==> config.mk <==
export PLATFORM = asap7
export DESIGN_NAME = vid_mem_port_arbiter_flat
export DESIGN_NICKNAME = d
export VERILOG_FILES = /design/src/rtl/vid_mem_port_arbiter_pkg.sv /design/src/rtl/vid_mem_port_arbiter_if.sv /design/src/rtl/rr_arbiter4.sv /design/src/rtl/vid_mem_port_arbiter.sv /design/src/flat_wrapper.sv
export SDC_FILE = /design/constraint.sdc
export NUM_CORES = 1
export LEC_CHECK = 0
export BUFFER_PORTS_ARGS = -buffer_cell BUFx4_ASAP7_75t_R
export CAP_MARGIN = 20
export CORE_MARGIN = 0.75
export CORE_UTILIZATION = 50
export CORNER = WC
export CTS_BUF_LIST = BUFx4_ASAP7_75t_R
export DETAILED_ROUTE_END_ITERATION = 12
export PLACE_DENSITY_LB_ADDON = 0.3
export REMOVE_ABC_BUFFERS = 1
export SLEW_MARGIN = 20
export SYNTH_ARGS = -nofsm -noshare
export SYNTH_HDL_FRONTEND = slang
export SYNTH_SLANG_ARGS = --single-unit
==> constraint.sdc <==
# times in ps, capacitances in fF
create_clock -name clk -period 530 [get_ports clk]
set_input_delay 106 -clock clk [delete_from_list [all_inputs] [get_ports clk]]
set_output_delay 106 -clock clk [all_outputs]
set_load 10 [all_outputs]
==> src/rtl/vid_mem_port_arbiter_pkg.sv <==
// Shared types and constants for the video memory port arbiter.
package vid_arb_pkg;

  localparam int BASE_W  = 3;
  localparam int REQ_WR  = 0;
  localparam int REQ_RD0 = 1;
  localparam int NUM_REQ = 4;

  typedef enum logic [1:0] {
    IDLE = 2'd0,
    CMD  = 2'd1,
    DATA = 2'd2,
    DONE = 2'd3
  } arb_state_t;

  // Index of the set bit of a one-hot 4-bit vector (0 when nothing is set).
  function automatic logic [1:0] onehot_to_idx(input logic [NUM_REQ-1:0] oh);
    logic [1:0] idx;
    idx = 2'd0;
    case (oh)
      4'b0010: idx = 2'd1;
      4'b0100: idx = 2'd2;
      4'b1000: idx = 2'd3;
      default: idx = 2'd0;
    endcase
    return idx;
  endfunction

endpackage

==> src/rtl/vid_mem_port_arbiter_if.sv <==
// Memory controller command/beat bus between the arbiter and the controller.
interface vid_mem_port_arbiter_if #(
  parameter int ADDR_W = 27,
  parameter int LEN_W  = 8
);
  logic              mem_cmd_valid;
  logic              mem_cmd_ready;
  logic              mem_cmd_wr;
  logic [ADDR_W-1:0] mem_cmd_addr;
  logic [LEN_W-1:0]  mem_cmd_len;
  logic              mem_beat;

  // Arbiter side: issues commands, observes acceptance and data beats.
  modport master (
    output mem_cmd_valid, mem_cmd_wr, mem_cmd_addr, mem_cmd_len,
    input  mem_cmd_ready, mem_beat
  );

  // Memory controller side.
  modport slave (
    input  mem_cmd_valid, mem_cmd_wr, mem_cmd_addr, mem_cmd_len,
    output mem_cmd_ready, mem_beat
  );
endinterface

==> src/rtl/rr_arbiter4.sv <==
// Combinational 4-way round-robin picker. Search starts at ptr and wraps;
// with FIXED_PRI0 set, bit 0 wins outright whenever it requests.
module rr_arbiter4 #(
  parameter bit FIXED_PRI0 = 1'b0
) (
  input  logic [3:0] req,
  input  logic [1:0] ptr,
  output logic [3:0] gnt
);

  // First requester found walking upward from the pointer gets the grant.
  always_comb begin
    logic       found;
    logic [1:0] idx;
    gnt   = 4'b0000;
    found = 1'b0;
    idx   = 2'd0;
    if (FIXED_PRI0 && req[0]) begin
      gnt = 4'b0001;
    end else begin
      for (int k = 0; k < 4; k++) begin
        idx = ptr + 2'(k);
        if (!found && req[idx]) begin
          gnt[idx] = 1'b1;
          found    = 1'b1;
        end
      end
    end
  end

endmodule

==> src/rtl/vid_mem_port_arbiter.sv <==
// Shares one frame-buffer command port between one video writer and up to
// three video readers. The winner's frame base, offset and length are latched
// at grant time so a base swap never disturbs an in-flight burst.
// Build option: define WR_PRIORITY_EN to let the writer pre-empt the rotation.
module vid_mem_port_arbiter
  import vid_arb_pkg::*;
#(
  parameter int RDPORT   = 3,
  parameter int OFFSET_W = 24,
  parameter int LEN_W    = 8,
  parameter int ADDR_W   = OFFSET_W + BASE_W
) (
  input  logic                  clk,
  input  logic                  rst_n,
  input  logic                  wr_req,
  input  logic [OFFSET_W-1:0]   wr_offset,
  input  logic [LEN_W-1:0]      wr_len,
  input  logic [BASE_W-1:0]     wr_base,
  input  logic [2:0]            rd_req,
  input  logic [3*OFFSET_W-1:0] rd_offset,
  input  logic [3*LEN_W-1:0]    rd_len,
  input  logic [BASE_W-1:0]     rd_base0,
  input  logic [BASE_W-1:0]     rd_base1,
  input  logic [BASE_W-1:0]     rd_base2,
  vid_mem_port_arbiter_if.master mem,
  output logic [NUM_REQ-1:0]    grant,
  output logic                  wr_done,
  output logic [2:0]            rd_done,
  output logic                  busy
);

`ifdef WR_PRIORITY_EN
  localparam bit FIXED_PRI = 1'b1;
`else
  localparam bit FIXED_PRI = 1'b0;
`endif

  arb_state_t            state_reg, state_next;
  logic [1:0]            ptr_reg;
  logic [NUM_REQ-1:0]    grant_reg;
  logic [NUM_REQ-1:0]    done_reg;
  logic                  wr_reg;
  logic [BASE_W-1:0]     base_reg;
  logic [OFFSET_W-1:0]   offset_reg;
  logic [LEN_W-1:0]      len_reg;
  logic [LEN_W-1:0]      beat_cnt_reg;

  logic [2:0]            rd_mask;
  logic [NUM_REQ-1:0]    req_vec;
  logic [NUM_REQ-1:0]    gnt_pick;
  logic [1:0]            win_idx;
  logic [BASE_W-1:0]     sel_base;
  logic [OFFSET_W-1:0]   sel_offset;
  logic [LEN_W-1:0]      sel_len;
  logic [ADDR_W-1:0]     cmd_addr;
  logic                  last_beat;

  // Read ports beyond RDPORT are permanently masked out of arbitration.
  for (genvar gi = 0; gi < 3; gi++) begin : g_rd_mask
    assign rd_mask[gi] = (gi < RDPORT);
  end

  assign req_vec = {rd_req & rd_mask, wr_req};

  rr_arbiter4 #(.FIXED_PRI0(FIXED_PRI)) u_rr (
    .req (req_vec),
    .ptr (ptr_reg),
    .gnt (gnt_pick)
  );

  assign win_idx   = onehot_to_idx(gnt_pick);
  assign last_beat = mem.mem_beat && (beat_cnt_reg == len_reg);

  // Select the candidate winner's burst fields for latching.
  always_comb begin
    sel_base   = wr_base;
    sel_offset = wr_offset;
    sel_len    = wr_len;
    case (gnt_pick)
      4'b0010: begin
        sel_base   = rd_base0;
        sel_offset = rd_offset[0*OFFSET_W +: OFFSET_W];
        sel_len    = rd_len[0*LEN_W +: LEN_W];
      end
      4'b0100: begin
        sel_base   = rd_base1;
        sel_offset = rd_offset[1*OFFSET_W +: OFFSET_W];
        sel_len    = rd_len[1*LEN_W +: LEN_W];
      end
      4'b1000: begin
        sel_base   = rd_base2;
        sel_offset = rd_offset[2*OFFSET_W +: OFFSET_W];
        sel_len    = rd_len[2*LEN_W +: LEN_W];
      end
      default: ;
    endcase
  end

  // State register.
  always_ff @(posedge clk or negedge rst_n) begin
    if (!rst_n) state_reg <= IDLE;
    else        state_reg <= state_next;
  end

  // Next-state logic: arbitrate, issue command, count beats, one-cycle done.
  always_comb begin
    state_next = state_reg;
    case (state_reg)
      IDLE: if (|req_vec)           state_next = CMD;
      CMD:  if (mem.mem_cmd_ready)  state_next = DATA;
      DATA: if (last_beat)          state_next = DONE;
      DONE:                         state_next = IDLE;
      default:                      state_next = IDLE;
    endcase
  end

  // Output decode from the current state.
  always_comb begin
    mem.mem_cmd_valid = (state_reg == CMD);
    busy              = (state_reg != IDLE);
  end

  // Grant, latched burst fields, rotation pointer, beat counter and done strobes.
  always_ff @(posedge clk or negedge rst_n) begin
    if (!rst_n) begin
      ptr_reg      <= 2'd0;
      grant_reg    <= '0;
      done_reg     <= '0;
      wr_reg       <= 1'b0;
      base_reg     <= '0;
      offset_reg   <= '0;
      len_reg      <= '0;
      beat_cnt_reg <= '0;
    end else begin
      done_reg <= '0;
      case (state_reg)
        IDLE: begin
          if (|req_vec) begin
            grant_reg  <= gnt_pick;
            wr_reg     <= gnt_pick[REQ_WR];
            base_reg   <= sel_base;
            offset_reg <= sel_offset;
            len_reg    <= sel_len;
            ptr_reg    <= win_idx + 2'd1;
          end
        end
        CMD: begin
          if (mem.mem_cmd_ready) beat_cnt_reg <= '0;
        end
        DATA: begin
          if (last_beat)         done_reg     <= grant_reg;
          else if (mem.mem_beat) beat_cnt_reg <= beat_cnt_reg + 1'b1;
        end
        DONE: begin
          grant_reg <= '0;
        end
        default: ;
      endcase
    end
  end

  assign cmd_addr         = {base_reg, offset_reg};
  assign mem.mem_cmd_addr = cmd_addr;
  assign mem.mem_cmd_len  = len_reg;
  assign mem.mem_cmd_wr   = wr_reg;
  assign grant            = grant_reg;
  assign wr_done          = done_reg[REQ_WR];
  assign rd_done          = done_reg[REQ_RD0 +: 3];

endmodule
==> src/flat_wrapper.sv <==
// flat-port wrapper written by rule: the top's interface ports become plain ports
module vid_mem_port_arbiter_flat import vid_arb_pkg::*;
#(
  parameter int RDPORT   = 3,
  parameter int OFFSET_W = 24,
  parameter int LEN_W    = 8,
  parameter int ADDR_W   = OFFSET_W + BASE_W
)
  (clk, rst_n, wr_req, wr_offset, wr_len, wr_base, rd_req, rd_offset, rd_len, rd_base0, rd_base1, rd_base2, grant, wr_done, rd_done, busy, mem_mem_cmd_valid, mem_mem_cmd_wr, mem_mem_cmd_addr, mem_mem_cmd_len, mem_mem_cmd_ready, mem_mem_beat);
  vid_mem_port_arbiter_if #(.ADDR_W(ADDR_W), .LEN_W(LEN_W)) mem_i ();
  input  logic clk;
  input  logic rst_n;
  input  logic wr_req;
  input  logic [OFFSET_W-1:0] wr_offset;
  input  logic [LEN_W-1:0] wr_len;
  input  logic [BASE_W-1:0] wr_base;
  input  logic [2:0] rd_req;
  input  logic [3*OFFSET_W-1:0] rd_offset;
  input  logic [3*LEN_W-1:0] rd_len;
  input  logic [BASE_W-1:0] rd_base0;
  input  logic [BASE_W-1:0] rd_base1;
  input  logic [BASE_W-1:0] rd_base2;
  output logic [NUM_REQ-1:0] grant;
  output logic wr_done;
  output logic [2:0] rd_done;
  output logic busy;
  output wire logic [$bits(mem_i.mem_cmd_valid)-1:0] mem_mem_cmd_valid;
  output wire logic [$bits(mem_i.mem_cmd_wr)-1:0] mem_mem_cmd_wr;
  output wire logic [$bits(mem_i.mem_cmd_addr)-1:0] mem_mem_cmd_addr;
  output wire logic [$bits(mem_i.mem_cmd_len)-1:0] mem_mem_cmd_len;
  input wire logic [$bits(mem_i.mem_cmd_ready)-1:0] mem_mem_cmd_ready;
  input wire logic [$bits(mem_i.mem_beat)-1:0] mem_mem_beat;
  assign mem_mem_cmd_valid = mem_i.mem_cmd_valid;
  assign mem_mem_cmd_wr = mem_i.mem_cmd_wr;
  assign mem_mem_cmd_addr = mem_i.mem_cmd_addr;
  assign mem_mem_cmd_len = mem_i.mem_cmd_len;
  assign mem_i.mem_cmd_ready = mem_mem_cmd_ready;
  assign mem_i.mem_beat = mem_mem_beat;
  vid_mem_port_arbiter #(.RDPORT(RDPORT), .OFFSET_W(OFFSET_W), .LEN_W(LEN_W), .ADDR_W(ADDR_W)) u_core (.clk(clk), .rst_n(rst_n), .wr_req(wr_req), .wr_offset(wr_offset), .wr_len(wr_len), .wr_base(wr_base), .rd_req(rd_req), .rd_offset(rd_offset), .rd_len(rd_len), .rd_base0(rd_base0), .rd_base1(rd_base1), .rd_base2(rd_base2), .mem(mem_i), .grant(grant), .wr_done(wr_done), .rd_done(rd_done), .busy(busy));
endmodule
# Word level (Yosys, flattened, before mapping)
# Index checks and enable logic that the tools add are counted.
dict set report op_classes {
  n_shift 0
  n_div 0
  add_sub_neg 5
  n_bitwise 3
  n_mux 39
  n_lt_le_gt_ge 8
  reduce_logical 20
  n_eq_ne 12
  mul 0
}
# cell count
set ops {}
lappend ops {{24-bit case mux with 3 select lines} 1}
lappend ops {{4-bit 2-to-1 mux} 7}
lappend ops {{8-bit 2-to-1 mux} 3}
lappend ops {{8-bit case mux with 3 select lines} 1}
lappend ops {{8-bit case mux with 2 select lines} 1}
lappend ops {{2-bit by 3-bit < comparator with 1-bit output, second input constant} 4}
lappend ops {{4-bit bitwise OR} 3}
lappend ops {{1-bit 2-to-1 mux} 11}
lappend ops {{3-bit case mux with 3 select lines} 1}
lappend ops {{8-bit by 1-bit adder with 8-bit output, second input constant} 1}
lappend ops {{1-bit binary-select mux with 2-bit select} 4}
lappend ops {{1-bit demux with 2-bit select} 4}
lappend ops {{8-bit == test} 1}
lappend ops {{2-bit by 1-bit greater-or-equal comparator with 1-bit output, second input constant} 4}
lappend ops {{1-bit logical AND} 8}
lappend ops {{2-bit case mux with 4 select lines} 1}
lappend ops {{4-bit case mux with 2 select lines} 1}
lappend ops {{2-bit 2-to-1 mux} 3}
lappend ops {{2-bit by 1-bit != test with 1-bit output, second input constant} 3}
lappend ops {{2-bit case mux with 3 select lines} 1}
lappend ops {{2-bit nonzero test} 3}
lappend ops {{2-bit by 1-bit adder with 2-bit output, second input constant} 2}
lappend ops {{2-bit adder, second input constant} 2}
lappend ops {{2-bit == test, second input constant} 2}
lappend ops {{11 further kinds} 15}
dict set report word_totals {
  mem_bits_ro 0
  latch_bits 0
  memories 0
  output_inout_bits 46
  ff_bits 56
  mem_bits_rw 0
}

# Depth between registers and ports, before layout
# Gate-level depths: netlist of the first run.
dict set report depth {
  ltp_word 15
  mapped_depth 7
  mapped_depth_nobuf 5
}

# Hierarchy
# A second synthesis of the first run with hierarchy kept.
dict set report unflattened {
  hier_cells 410
  area_unflattened_um2 56.381
}
# module cells_per_inst seq_area_each_um2 area_each_um2 instances
set by_module_without_submodules {}
lappend by_module_without_submodules {vid_mem_port_arbiter 386 21.228 54.048 1}
lappend by_module_without_submodules {rr_arbiter4 24 0.000 2.333 1}

# Least setup slack after synthesis of the first run
# OpenSTA, ideal clock, no wires.
dict set report synth_timing {
  path_type {register to register}
  from {register u_core.len_reg[7] (netlist: u_core.mem.mem_cmd_len[7])}
  to {register u_core.beat_cnt_reg[3]}
  arrival_ps 398.7
  stages_incl_launch_ff 7
  slack_ps 98.0
  path_cell_list {DFFASRHQNx1 -> INVx1 -> OA21x2 -> AND4x1 -> AO31x2 -> AO32x1 -> BUFx2}
}
dict set report synth_between {
  elab_chain_len 4
}
# item line
set synth_lines {}
lappend synth_lines {{start, declared} vid_mem_port_arbiter.sv:45} ;# logic [LEN_W-1:0] len_reg;
lappend synth_lines {{start signal, assigned} vid_mem_port_arbiter.sv:143} ;# len_reg <= sel_len;
lappend synth_lines {{8-bit == test} vid_mem_port_arbiter.sv:72} ;# assign last_beat = mem.mem_beat && (beat_cnt_reg == len_reg);
lappend synth_lines {{1-bit logical AND} vid_mem_port_arbiter.sv:72}
lappend synth_lines {{2-bit != test (no line)} --}
lappend synth_lines {{4-bit AND reduction (no line)} --}
lappend synth_lines {{end signal, assigned} vid_mem_port_arbiter.sv:152} ;# else if (mem.mem_beat) beat_cnt_reg <= beat_cnt_reg + 1'b1;
lappend synth_lines {{end, declared} vid_mem_port_arbiter.sv:46} ;# logic [LEN_W-1:0] beat_cnt_reg;
# No other way between the ends.
# A chain may end at the register's enable or synchronous reset.

# Worst setup path in the final report of the first run
dict set report layout_timing {
  from {register u_core.state_reg[1]}
  to {output mem_mem_cmd_valid}
}
dict set report layout_between {
  elab_chain_len 1
}
# item line
set layout_lines {}
lappend layout_lines {{start, declared} vid_mem_port_arbiter.sv:38} ;# arb_state_t state_reg, state_next;
lappend layout_lines {{start signal, assigned} vid_mem_port_arbiter.sv:102} ;# else state_reg <= state_next;
lappend layout_lines {{2-bit by 1-bit == test with 1-bit output} vid_mem_port_arbiter.sv:119} ;# mem.mem_cmd_valid = (state_reg == CMD);
lappend layout_lines {{end, declared} flat_wrapper.sv:27} ;# output wire logic [$bits(mem_i.mem_cmd_valid)-1:0] mem_mem_cmd_valid;
# No other way between the ends.

==> results of run 1 <==
==> routing by layer <==
layer,vias up,global-route usage
M1,1719,-
M2,2452,0.262
M3,477,0.245
M4,99,0.0710
M5,0,0.0491
M6,0,0
M7,-,0
==> report_power, final <==
| group | leakage [nW] | switching, mW | internal, mW |
|---|---|---|---|
| clock network | 12.3 | 0.0286 | 0.0191 |
| logic | 645 | 0.285 | 0.212 |
| registers | 135 | 0.0266 | 0.152 |
| total | 792 | 0.340 | 0.383 |
==> final cells by class <==
type | instances | area [um2]
Clock buffer | 7 | 0.714
Clock inverter | 1 | 0.0583
Fill cell | 497 | 26.1
Inverter | 61 | 2.74
Multi-Input combinational cell | 182 | 25.3
Sequential cell | 56 | 21.2
Tap cell | 74 | 2.16
Tie cell | 56 | 2.45
Timing Repair Buffer | 203 | 20.6
==> worst max path at each step <==
stage,start,to,slack (ps)
final,u_core.state_reg[1],mem_mem_cmd_valid,42
after global routing,u_core.state_reg[1],mem_mem_cmd_valid,30
after CTS,u_core.state_reg[1],mem_mem_cmd_valid,16
after detailed placement,rd_req[0],u_core.mem.mem_cmd_len[6],38
after global placement,rd_req[0],u_core.mem.mem_cmd_len[6],43
after floorplan,u_core.ptr_reg[1],u_core.base_reg[0],28
==> cell families (layout without fill, tap and decap cells) <==
kind of cell / after synthesis / after routing / synth area share
compound gates: 116 / 116 / 0.357
xor+xnor: 7 / 7 / 0.0217
buf+inv: 85 / 272 / 0.0974
flops: 56 / 56 / 0.411
other cells: 1 / 56 / 0.000847
simple gates: 59 / 59 / 0.112
==> cell usage after synthesis, types with 6 or more instances <==
cell type	instances
BUFx6f	7
BUFx2	14
OR3x1	11
AO222x2	37
AND3x1	13
OA21x2	7
AO21x1	9
NAND2x1	8
INVx1	57
DFFASRHQNx1	56
OA222x2	35
OAI21x1	6
==> per-stage QoR <==
step	cells	hold WS (ps)	worst slack (ps)	power (mW)
2_1_floorplan	355	77.8	27.8	0.549
3_3_place_gp	632	83.8	43.3	0.672
3_5_place_dp	632	84.5	37.9	0.678
4_1_cts	640	55.9	15.6	0.723
5_1_grt	640	55.2	30.2	0.744
6_report	640	49.6	42.3	0.724
==> what timing repair did <==
item / CTS / global route
endpoints found under the setup margin: 0 / 1
resized for setup: 0 / 1
setup buffers: 0 / 0
==> worst max-delay path: stages, from the launching register on <==
cell         delay [ps]
DFFASRHQNx1         144
INVx2                55
NOR2x1               35
BUFx4                62
==> reports/metrics.cfg, run 1 <==
[setup_path]
crit_type = register to primary output
worstPathMaxFanout = 8
cp_data_required_time_ps = 424
start_kind = register
r2r_end = u_core.mem.mem_cmd_len[1]
end_kind = primary output
r2r_start = u_core.ptr_reg[1]
arrival_ps = 382
rrSetupSlack_ps = 58
reg2reg_depth = 6

[grt]
grtUsageTotal = 0.127
grt_first_pass_wirelength_um = 2250
first_global_vias = 4799
grt.overflow.total = 0
grt_max_degree = 57

[cells_and_area]
nets = 713
largest_reg_flops = 24
drive_gt1_frac = 0.564
final_util = 0.743
n_antenna_cell = 0
layout_commonest_cell = BUFx4
most-common-layout-cells = BUFx4 (200), INVx1 (56), DFFASRHQNx1 (56), TIEHIx1 (56), AO222x2 (37)
synthToLayoutAreaGrowth_pct = 45.8
fin_area_um2 = 75.3

[clock_tree]
cts_root_buf = BUFx4
hold_buffers = 0
cts_buffers = 5
htree_levels = 2
tritoncts = done
clock_path_buffers = 2
clk_latency_ps = 85
numClockSinks = 56
clk_pin_slew_ps = 44

[drt]
avgRoutedWirePerCell_um = 2.18
highest_layer = M5
first_iter_violations = 128
via_per_inst = 7.42
vias = 4747
m3_length_um = 659
wl_m2_um = 401
dr_wl_m4_um = 248
routed_wirelength_um = 1400
final_antenna_net_count = 0
drc = 0
drt_pass1_iterations = 4

[timing]
timing.final.crit_share = 0.920
clock_skew_ps = 5.65
setup_viol = 0
maxSlewViolCount = 0
fin_tns_setup_ps = 0
hold_violations = 0
worst_slew_pin_slew_ps = 199
max_clock_freq_mhz = 2050
max-slew-margin-rel = 0.378
fin_crit_ps = 488
rsz0062_at_grt = no

[synth]
synth_area_um2 = 51.6
ys_top_cells_by_area = DFFASRHQNx1 (41%), AO222x2 (13%), OA222x2 (12%)
synth_top_area_share = 0.411
synthCells = 324
synthArstFlopShare = 1.00
synth_area_leader_cell = DFFASRHQNx1
synthDistinctLibCells = 40
postSynthAreaPerCell_um2 = 0.159
synth-seq-area-share = 0.411
yosysWarnings = 1
synth_flop_cell = DFFASRHQNx1
ys_ff_latch = 56

[floorplan]
die_h_um = 11.7
ios = 194
die_w_um = 11.7
fp.coreArea_um2 = 101
initial_core_util = 0.509
dieArea_um2 = 136
num_rows = 37

[power_and_ir_drop]
p_per_area_nw_per_um2 = 9610
vdd.ir_drop.worst_mv = 4.22
p_leak_nw = 792

[placement]
dpl_cell_area_um2 = 74.5
port_buffers = 193
gp_congestion = 0.584
post-dp-hpwl_um = 1140

[worst_hold_path]
holdCritPathClass = primary input to asynchronous set/reset pin

[outcome]
status = finished clean

[job]
maxCapViolations = 0

Note: power is estimated with default switching activity, not from simulation.
==> inputs of run 2 (changes only) <==
CORE_UTILIZATION = 45   (was 50)
clock period = 400 ps   (was 530 ps; I/O delays follow)
==> reports/metrics.cfg, run 2 (synthesis results as in run 1) <==
[outcome]
status = finished, violations left
violations = negative setup slack

[timing]
clock_skew_ps = 5.63
worst_slack_ps = -13.4
fin_crit_ps = 413
setup_viol = 34
max-slew-margin-rel = 0.320
worst_slew_pin_slew_ps = 218
hold_violations = 0
timing.final.crit_share = 1.03
max_clock_freq_mhz = 2420
maxSlewViolCount = 0
rsz0062_at_grt = yes

[cells_and_area]
largest_reg_flops = 24
most-common-layout-cells = BUFx4 (195), DFFASRHQNx1 (56), TIEHIx1 (56), INVx1 (55), BUFx2 (42)
layout_commonest_cell = BUFx4
synthToLayoutAreaGrowth_pct = 55.2
final_util = 0.712
n_antenna_cell = 0
drive_gt1_frac = 0.602
nets = 763

[clock_tree]
clk_pin_slew_ps = 45
cts_buffers = 5
tritoncts = done
clk_latency_ps = 87
numClockSinks = 56
cts_root_buf = BUFx4
clock_path_buffers = 2
hold_buffers = 0
htree_levels = 2

[floorplan]
fp.coreArea_um2 = 113
die_w_um = 12.2
die_h_um = 12.2
num_rows = 39
dieArea_um2 = 149
ios = 194
initial_core_util = 0.459

[setup_path]
crit_type = register to register
worstPathMaxFanout = 21
end_kind = register
cp_data_required_time_ps = 462
arrival_ps = 475
start_kind = register

[grt]
first_global_vias = 5084
grt.overflow.total = 0
grt_first_pass_wirelength_um = 2330
grtUsageTotal = 0.122
grt_max_degree = 57

[drt]
via_per_inst = 7.11
drc = 0
vias = 4934
avgRoutedWirePerCell_um = 2.15
routed_wirelength_um = 1500
final_antenna_net_count = 0
first_iter_violations = 122
drt_pass1_iterations = 4

[power_and_ir_drop]
power_frac_comb = 0.716
p_sw_mw = 0.469
p_per_area_nw_per_um2 = 12700
internal-power_mw = 0.548
p_sw_frac = 0.460
p_leak_nw = 886
power_frac_clock = 0.061
vdd.ir_drop.worst_mv = 6.65
seq_power_share = 0.222
finalPower_mw = 1.02

[worst_hold_path]
holdCritPathClass = primary input to asynchronous set/reset pin

[placement]
post-dp-hpwl_um = 1220
port_buffers = 193
gp_congestion = 0.672

[job]
maxCapViolations = 0

-- run 2: power groups by stage --
stage          registers (mW)  logic [mW]  clock network [mW]
5_1_grt                 0.229       0.751              0.0661
4_1_cts                 0.227       0.716              0.0628
6_report                0.226       0.729              0.0625
2_1_floorplan           0.238       0.490                   0
3_3_place_gp            0.234       0.693                   0
3_5_place_dp            0.236       0.699                   0
-- run 2: timing repair --
item	CTS	global route
setup endpoints to repair	42	47
setup buffers	7	6
pin swaps	1	4
cloned	2	0
gates resized for setup	5	8
-- run 2: per-stage QoR --
| stage | hold WS [ps] | worst slack (ps) | area, um2 | TNS (ps) | instances |
|---|---|---|---|---|---|
| after floorplan | 51.8 | -102 | 51.7 | -3967 | 355 |
| after global placement | 83.8 | -19.6 | 77.9 | -569 | 671 |
| after detailed placement | 86.9 | -24.2 | 77.9 | -699 | 671 |
| after CTS | 26.8 | -8.07 | 79.4 | -108 | 688 |
| after global routing | 20.2 | -20.8 | 80.2 | -521 | 694 |
| final | 17.2 | -13.4 | 80.2 | -265 | 694 |
-- run 2: path summary, 6_finish.rpt --
kind,from,cells after the start,slack (ps),end
max,u_core.ptr_reg[1],6,-13,u_core.offset_reg[15]
min,rst_n,1,17,u_core.beat_cnt_reg[0]
max reg2reg,u_core.ptr_reg[1],6,-13,u_core.offset_reg[15]
min reg2reg,u_core.mem.mem_cmd_wr,1,86,u_core.mem.mem_cmd_wr
max in group asynchronous,rst_n,1,312,u_core.state_reg[1]
min in group clk,wr_len[7],2,42,u_core.mem.mem_cmd_len[7]
-- run 2: area by class of cell --
class / instances / area [um2]
fill: 582 / 32.4
multi-input combinational: 182 / 25.5
timing repair buffer: 253 / 25.2
sequential: 56 / 21.2
inverter: 61 / 2.76
tie: 56 / 2.45
tap: 78 / 2.27
clock buffer: 6 / 0.612
clock inverter: 2 / 0.131
-- run 2: worst max-delay path, cell delays in order, from the launching register on --
cell and delay (ps):
DFFASRHQNx1 119, OA21x2 42, OR3x2 58, OAI21x1 23, BUFx6f 47, AO222x2 45
OA222x2 49
-- run 2: routing by layer --
metal | up-vias | share of wire | wire length, um | GRT usage
M5 | 0 | 0.066 | 98 | 0.0543
M6 | 0 | 0 | 0 | 0
M3 | 425 | 0.49 | 726 | 0.249
M7 | - | 0 | 0 | 0
M2 | 2593 | 0.30 | 454 | 0.230
M1 | 1818 | - | - | -
M4 | 98 | 0.14 | 215 | 0.0658
==> inputs of run 3 (changes only) <==
SETUP_SLACK_MARGIN = 15.0   (was default)
==> reports/metrics.cfg, run 3 (synthesis results as in run 1) <==
[setup_path]
end_kind = register
worstPathMaxFanout = 15
worst_path_largest_cell_delay_ps = 119
path_cells = OA21x2 -> OR3x2 -> OAI21x1 -> BUFx6f -> AO222x2 -> OA222x2
critPathBufInv = 1
cp_data_required_time_ps = 460
start_kind = register
arrival_ps = 474
slowest_stage = DFFASRHQNx1
critPathTopFamily = compound AO/OA/AOI/OAI gates
crit_type = register to register

[timing]
maxSlewViolCount = 0
worst_slew_pin_slew_ps = 217
timing.final.crit_share = 1.03
max-slew-margin-rel = 0.322
max_clock_freq_mhz = 2420
fin_crit_ps = 413
hold_violations = 0
worst_slack_ps = -13.5
clock_skew_ps = 5.57
rsz0062_at_grt = yes
setup_viol = 34

[cells_and_area]
layout_commonest_cell = BUFx4
largest_reg_flops = 24
drive_gt1_frac = 0.618
fin_area_um2 = 81.2
most-common-layout-cells = BUFx4 (192), DFFASRHQNx1 (56), TIEHIx1 (56), INVx1 (52), BUFx2 (39)
instances_no_fill = 701
fillers = 565
multiInputGateArea_um2 = 25.7
n_antenna_cell = 0
seq_area_um2 = 21.2
nets = 770
synthToLayoutAreaGrowth_pct = 57.3

[clock_tree]
clk_pin_slew_ps = 44
hold_buffers = 0
cts_root_buf = BUFx4
numClockSinks = 56
clock_path_buffers = 2
clk_latency_ps = 86
cts_buffers = 5
htree_levels = 2
tritoncts = done

[grt]
use_m3 = 0.254
grtUsageTotal = 0.123
m2_usage = 0.230
top_usage_layer = M3
use_m4 = 0.0663
grt_first_pass_wirelength_um = 2350
grt.overflow.total = 0
first_global_vias = 5131
grt_max_degree = 57

[job]
maxCapViolations = 0

[placement]
dpl_cell_area_um2 = 77.9
gp_congestion = 0.672
port_buffers = 193
placedCellCount = 671
post-dp-hpwl_um = 1220

[floorplan]
initial_core_util = 0.459
dieArea_um2 = 149
die_h_um = 12.2
fp.coreArea_um2 = 113
die_w_um = 12.2
num_rows = 39
ios = 194

[power_and_ir_drop]
finalPower_mw = 1.04
p_leak_nw = 913
vdd.ir_drop.worst_mv = 7.33
p_per_area_nw_per_um2 = 12800

[drt]
drc = 0
final_antenna_net_count = 0
drt_pass1_iterations = 4
vias = 4997
first_iter_violations = 111
routed_wirelength_um = 1530
via_per_inst = 7.13
avgRoutedWirePerCell_um = 2.19

[worst_hold_path]
holdCritPathClass = primary input to asynchronous set/reset pin

[outcome]
status = finished, violations left
violations = negative setup slack

[run 3: path summary, 6_finish.rpt]
kind	cells after the start	endpoint	startpoint	slack, ps
worst min register to register	1	u_core.mem.mem_cmd_wr	u_core.mem.mem_cmd_wr	86
worst min-delay path	1	u_core.beat_cnt_reg[0]	rst_n	18
min in group clk	2	u_core.mem.mem_cmd_len[1]	wr_len[1]	42
worst max register to register	6	u_core.offset_reg[7]	u_core.ptr_reg[1]	-13
worst max-delay path	6	u_core.offset_reg[7]	u_core.ptr_reg[1]	-13
max in group asynchronous	1	u_core.done_reg[1]	rst_n	313
[run 3: cell type report]
class                      count  share of cell area
tie                           56              0.0302
timing repair buffer         260               0.321
multi-input combinational    182               0.316
sequential                    56               0.261
clock buffer                   6             0.00754
clock inverter                 2             0.00162
tap                           78              0.0280
inverter                      61              0.0345
[run 3: where the power goes]
| group | switching (mW) | internal, mW | leakage, nW |
|---|---|---|---|
| Sequential | 0.0264 | 0.201 | 135 |
| Combinational | 0.410 | 0.336 | 766 |
| Clock | 0.0392 | 0.0226 | 11.7 |
| Total | 0.476 | 0.560 | 913 |
[run 3: through the flow]
stage               setup TNS (ps)  hold slack [ps]  worst slack (ps)  utilization
floorplan                    -3967             51.8              -102            -
global placement              -569             83.8             -19.6        0.692
detailed placement            -699             86.9             -24.2        0.692
CTS                           -108             26.8             -8.07        0.711
global route                  -567             20.0             -20.7        0.721
finish                        -300             18.3             -13.5        0.721
[run 3: worst register-to-register path, stage by stage, from the launching register on]
cell,delay [ps]
DFFASRHQNx1,119
OA21x2,42
OR3x2,58
OAI21x1,26
BUFx6f,48
AO222x2,48
OA222x2,48
[run 3: what timing repair did]
action	4_1_cts	5_1_grt
endpoints found under the setup margin	52	55
gates cloned	2	1
gates resized for setup	16	20
pin swaps	8	13
setup buffers	12	7
[run 3: layer usage]
layer | share of wire | up-vias | wire length, um
M6 | 0 | 0 | 0
M2 | 0.30 | 2602 | 460
M7 | 0 | - | 0
M4 | 0.15 | 104 | 230
M5 | 0.063 | 0 | 97
M1 | - | 1833 | -
M3 | 0.49 | 458 | 745
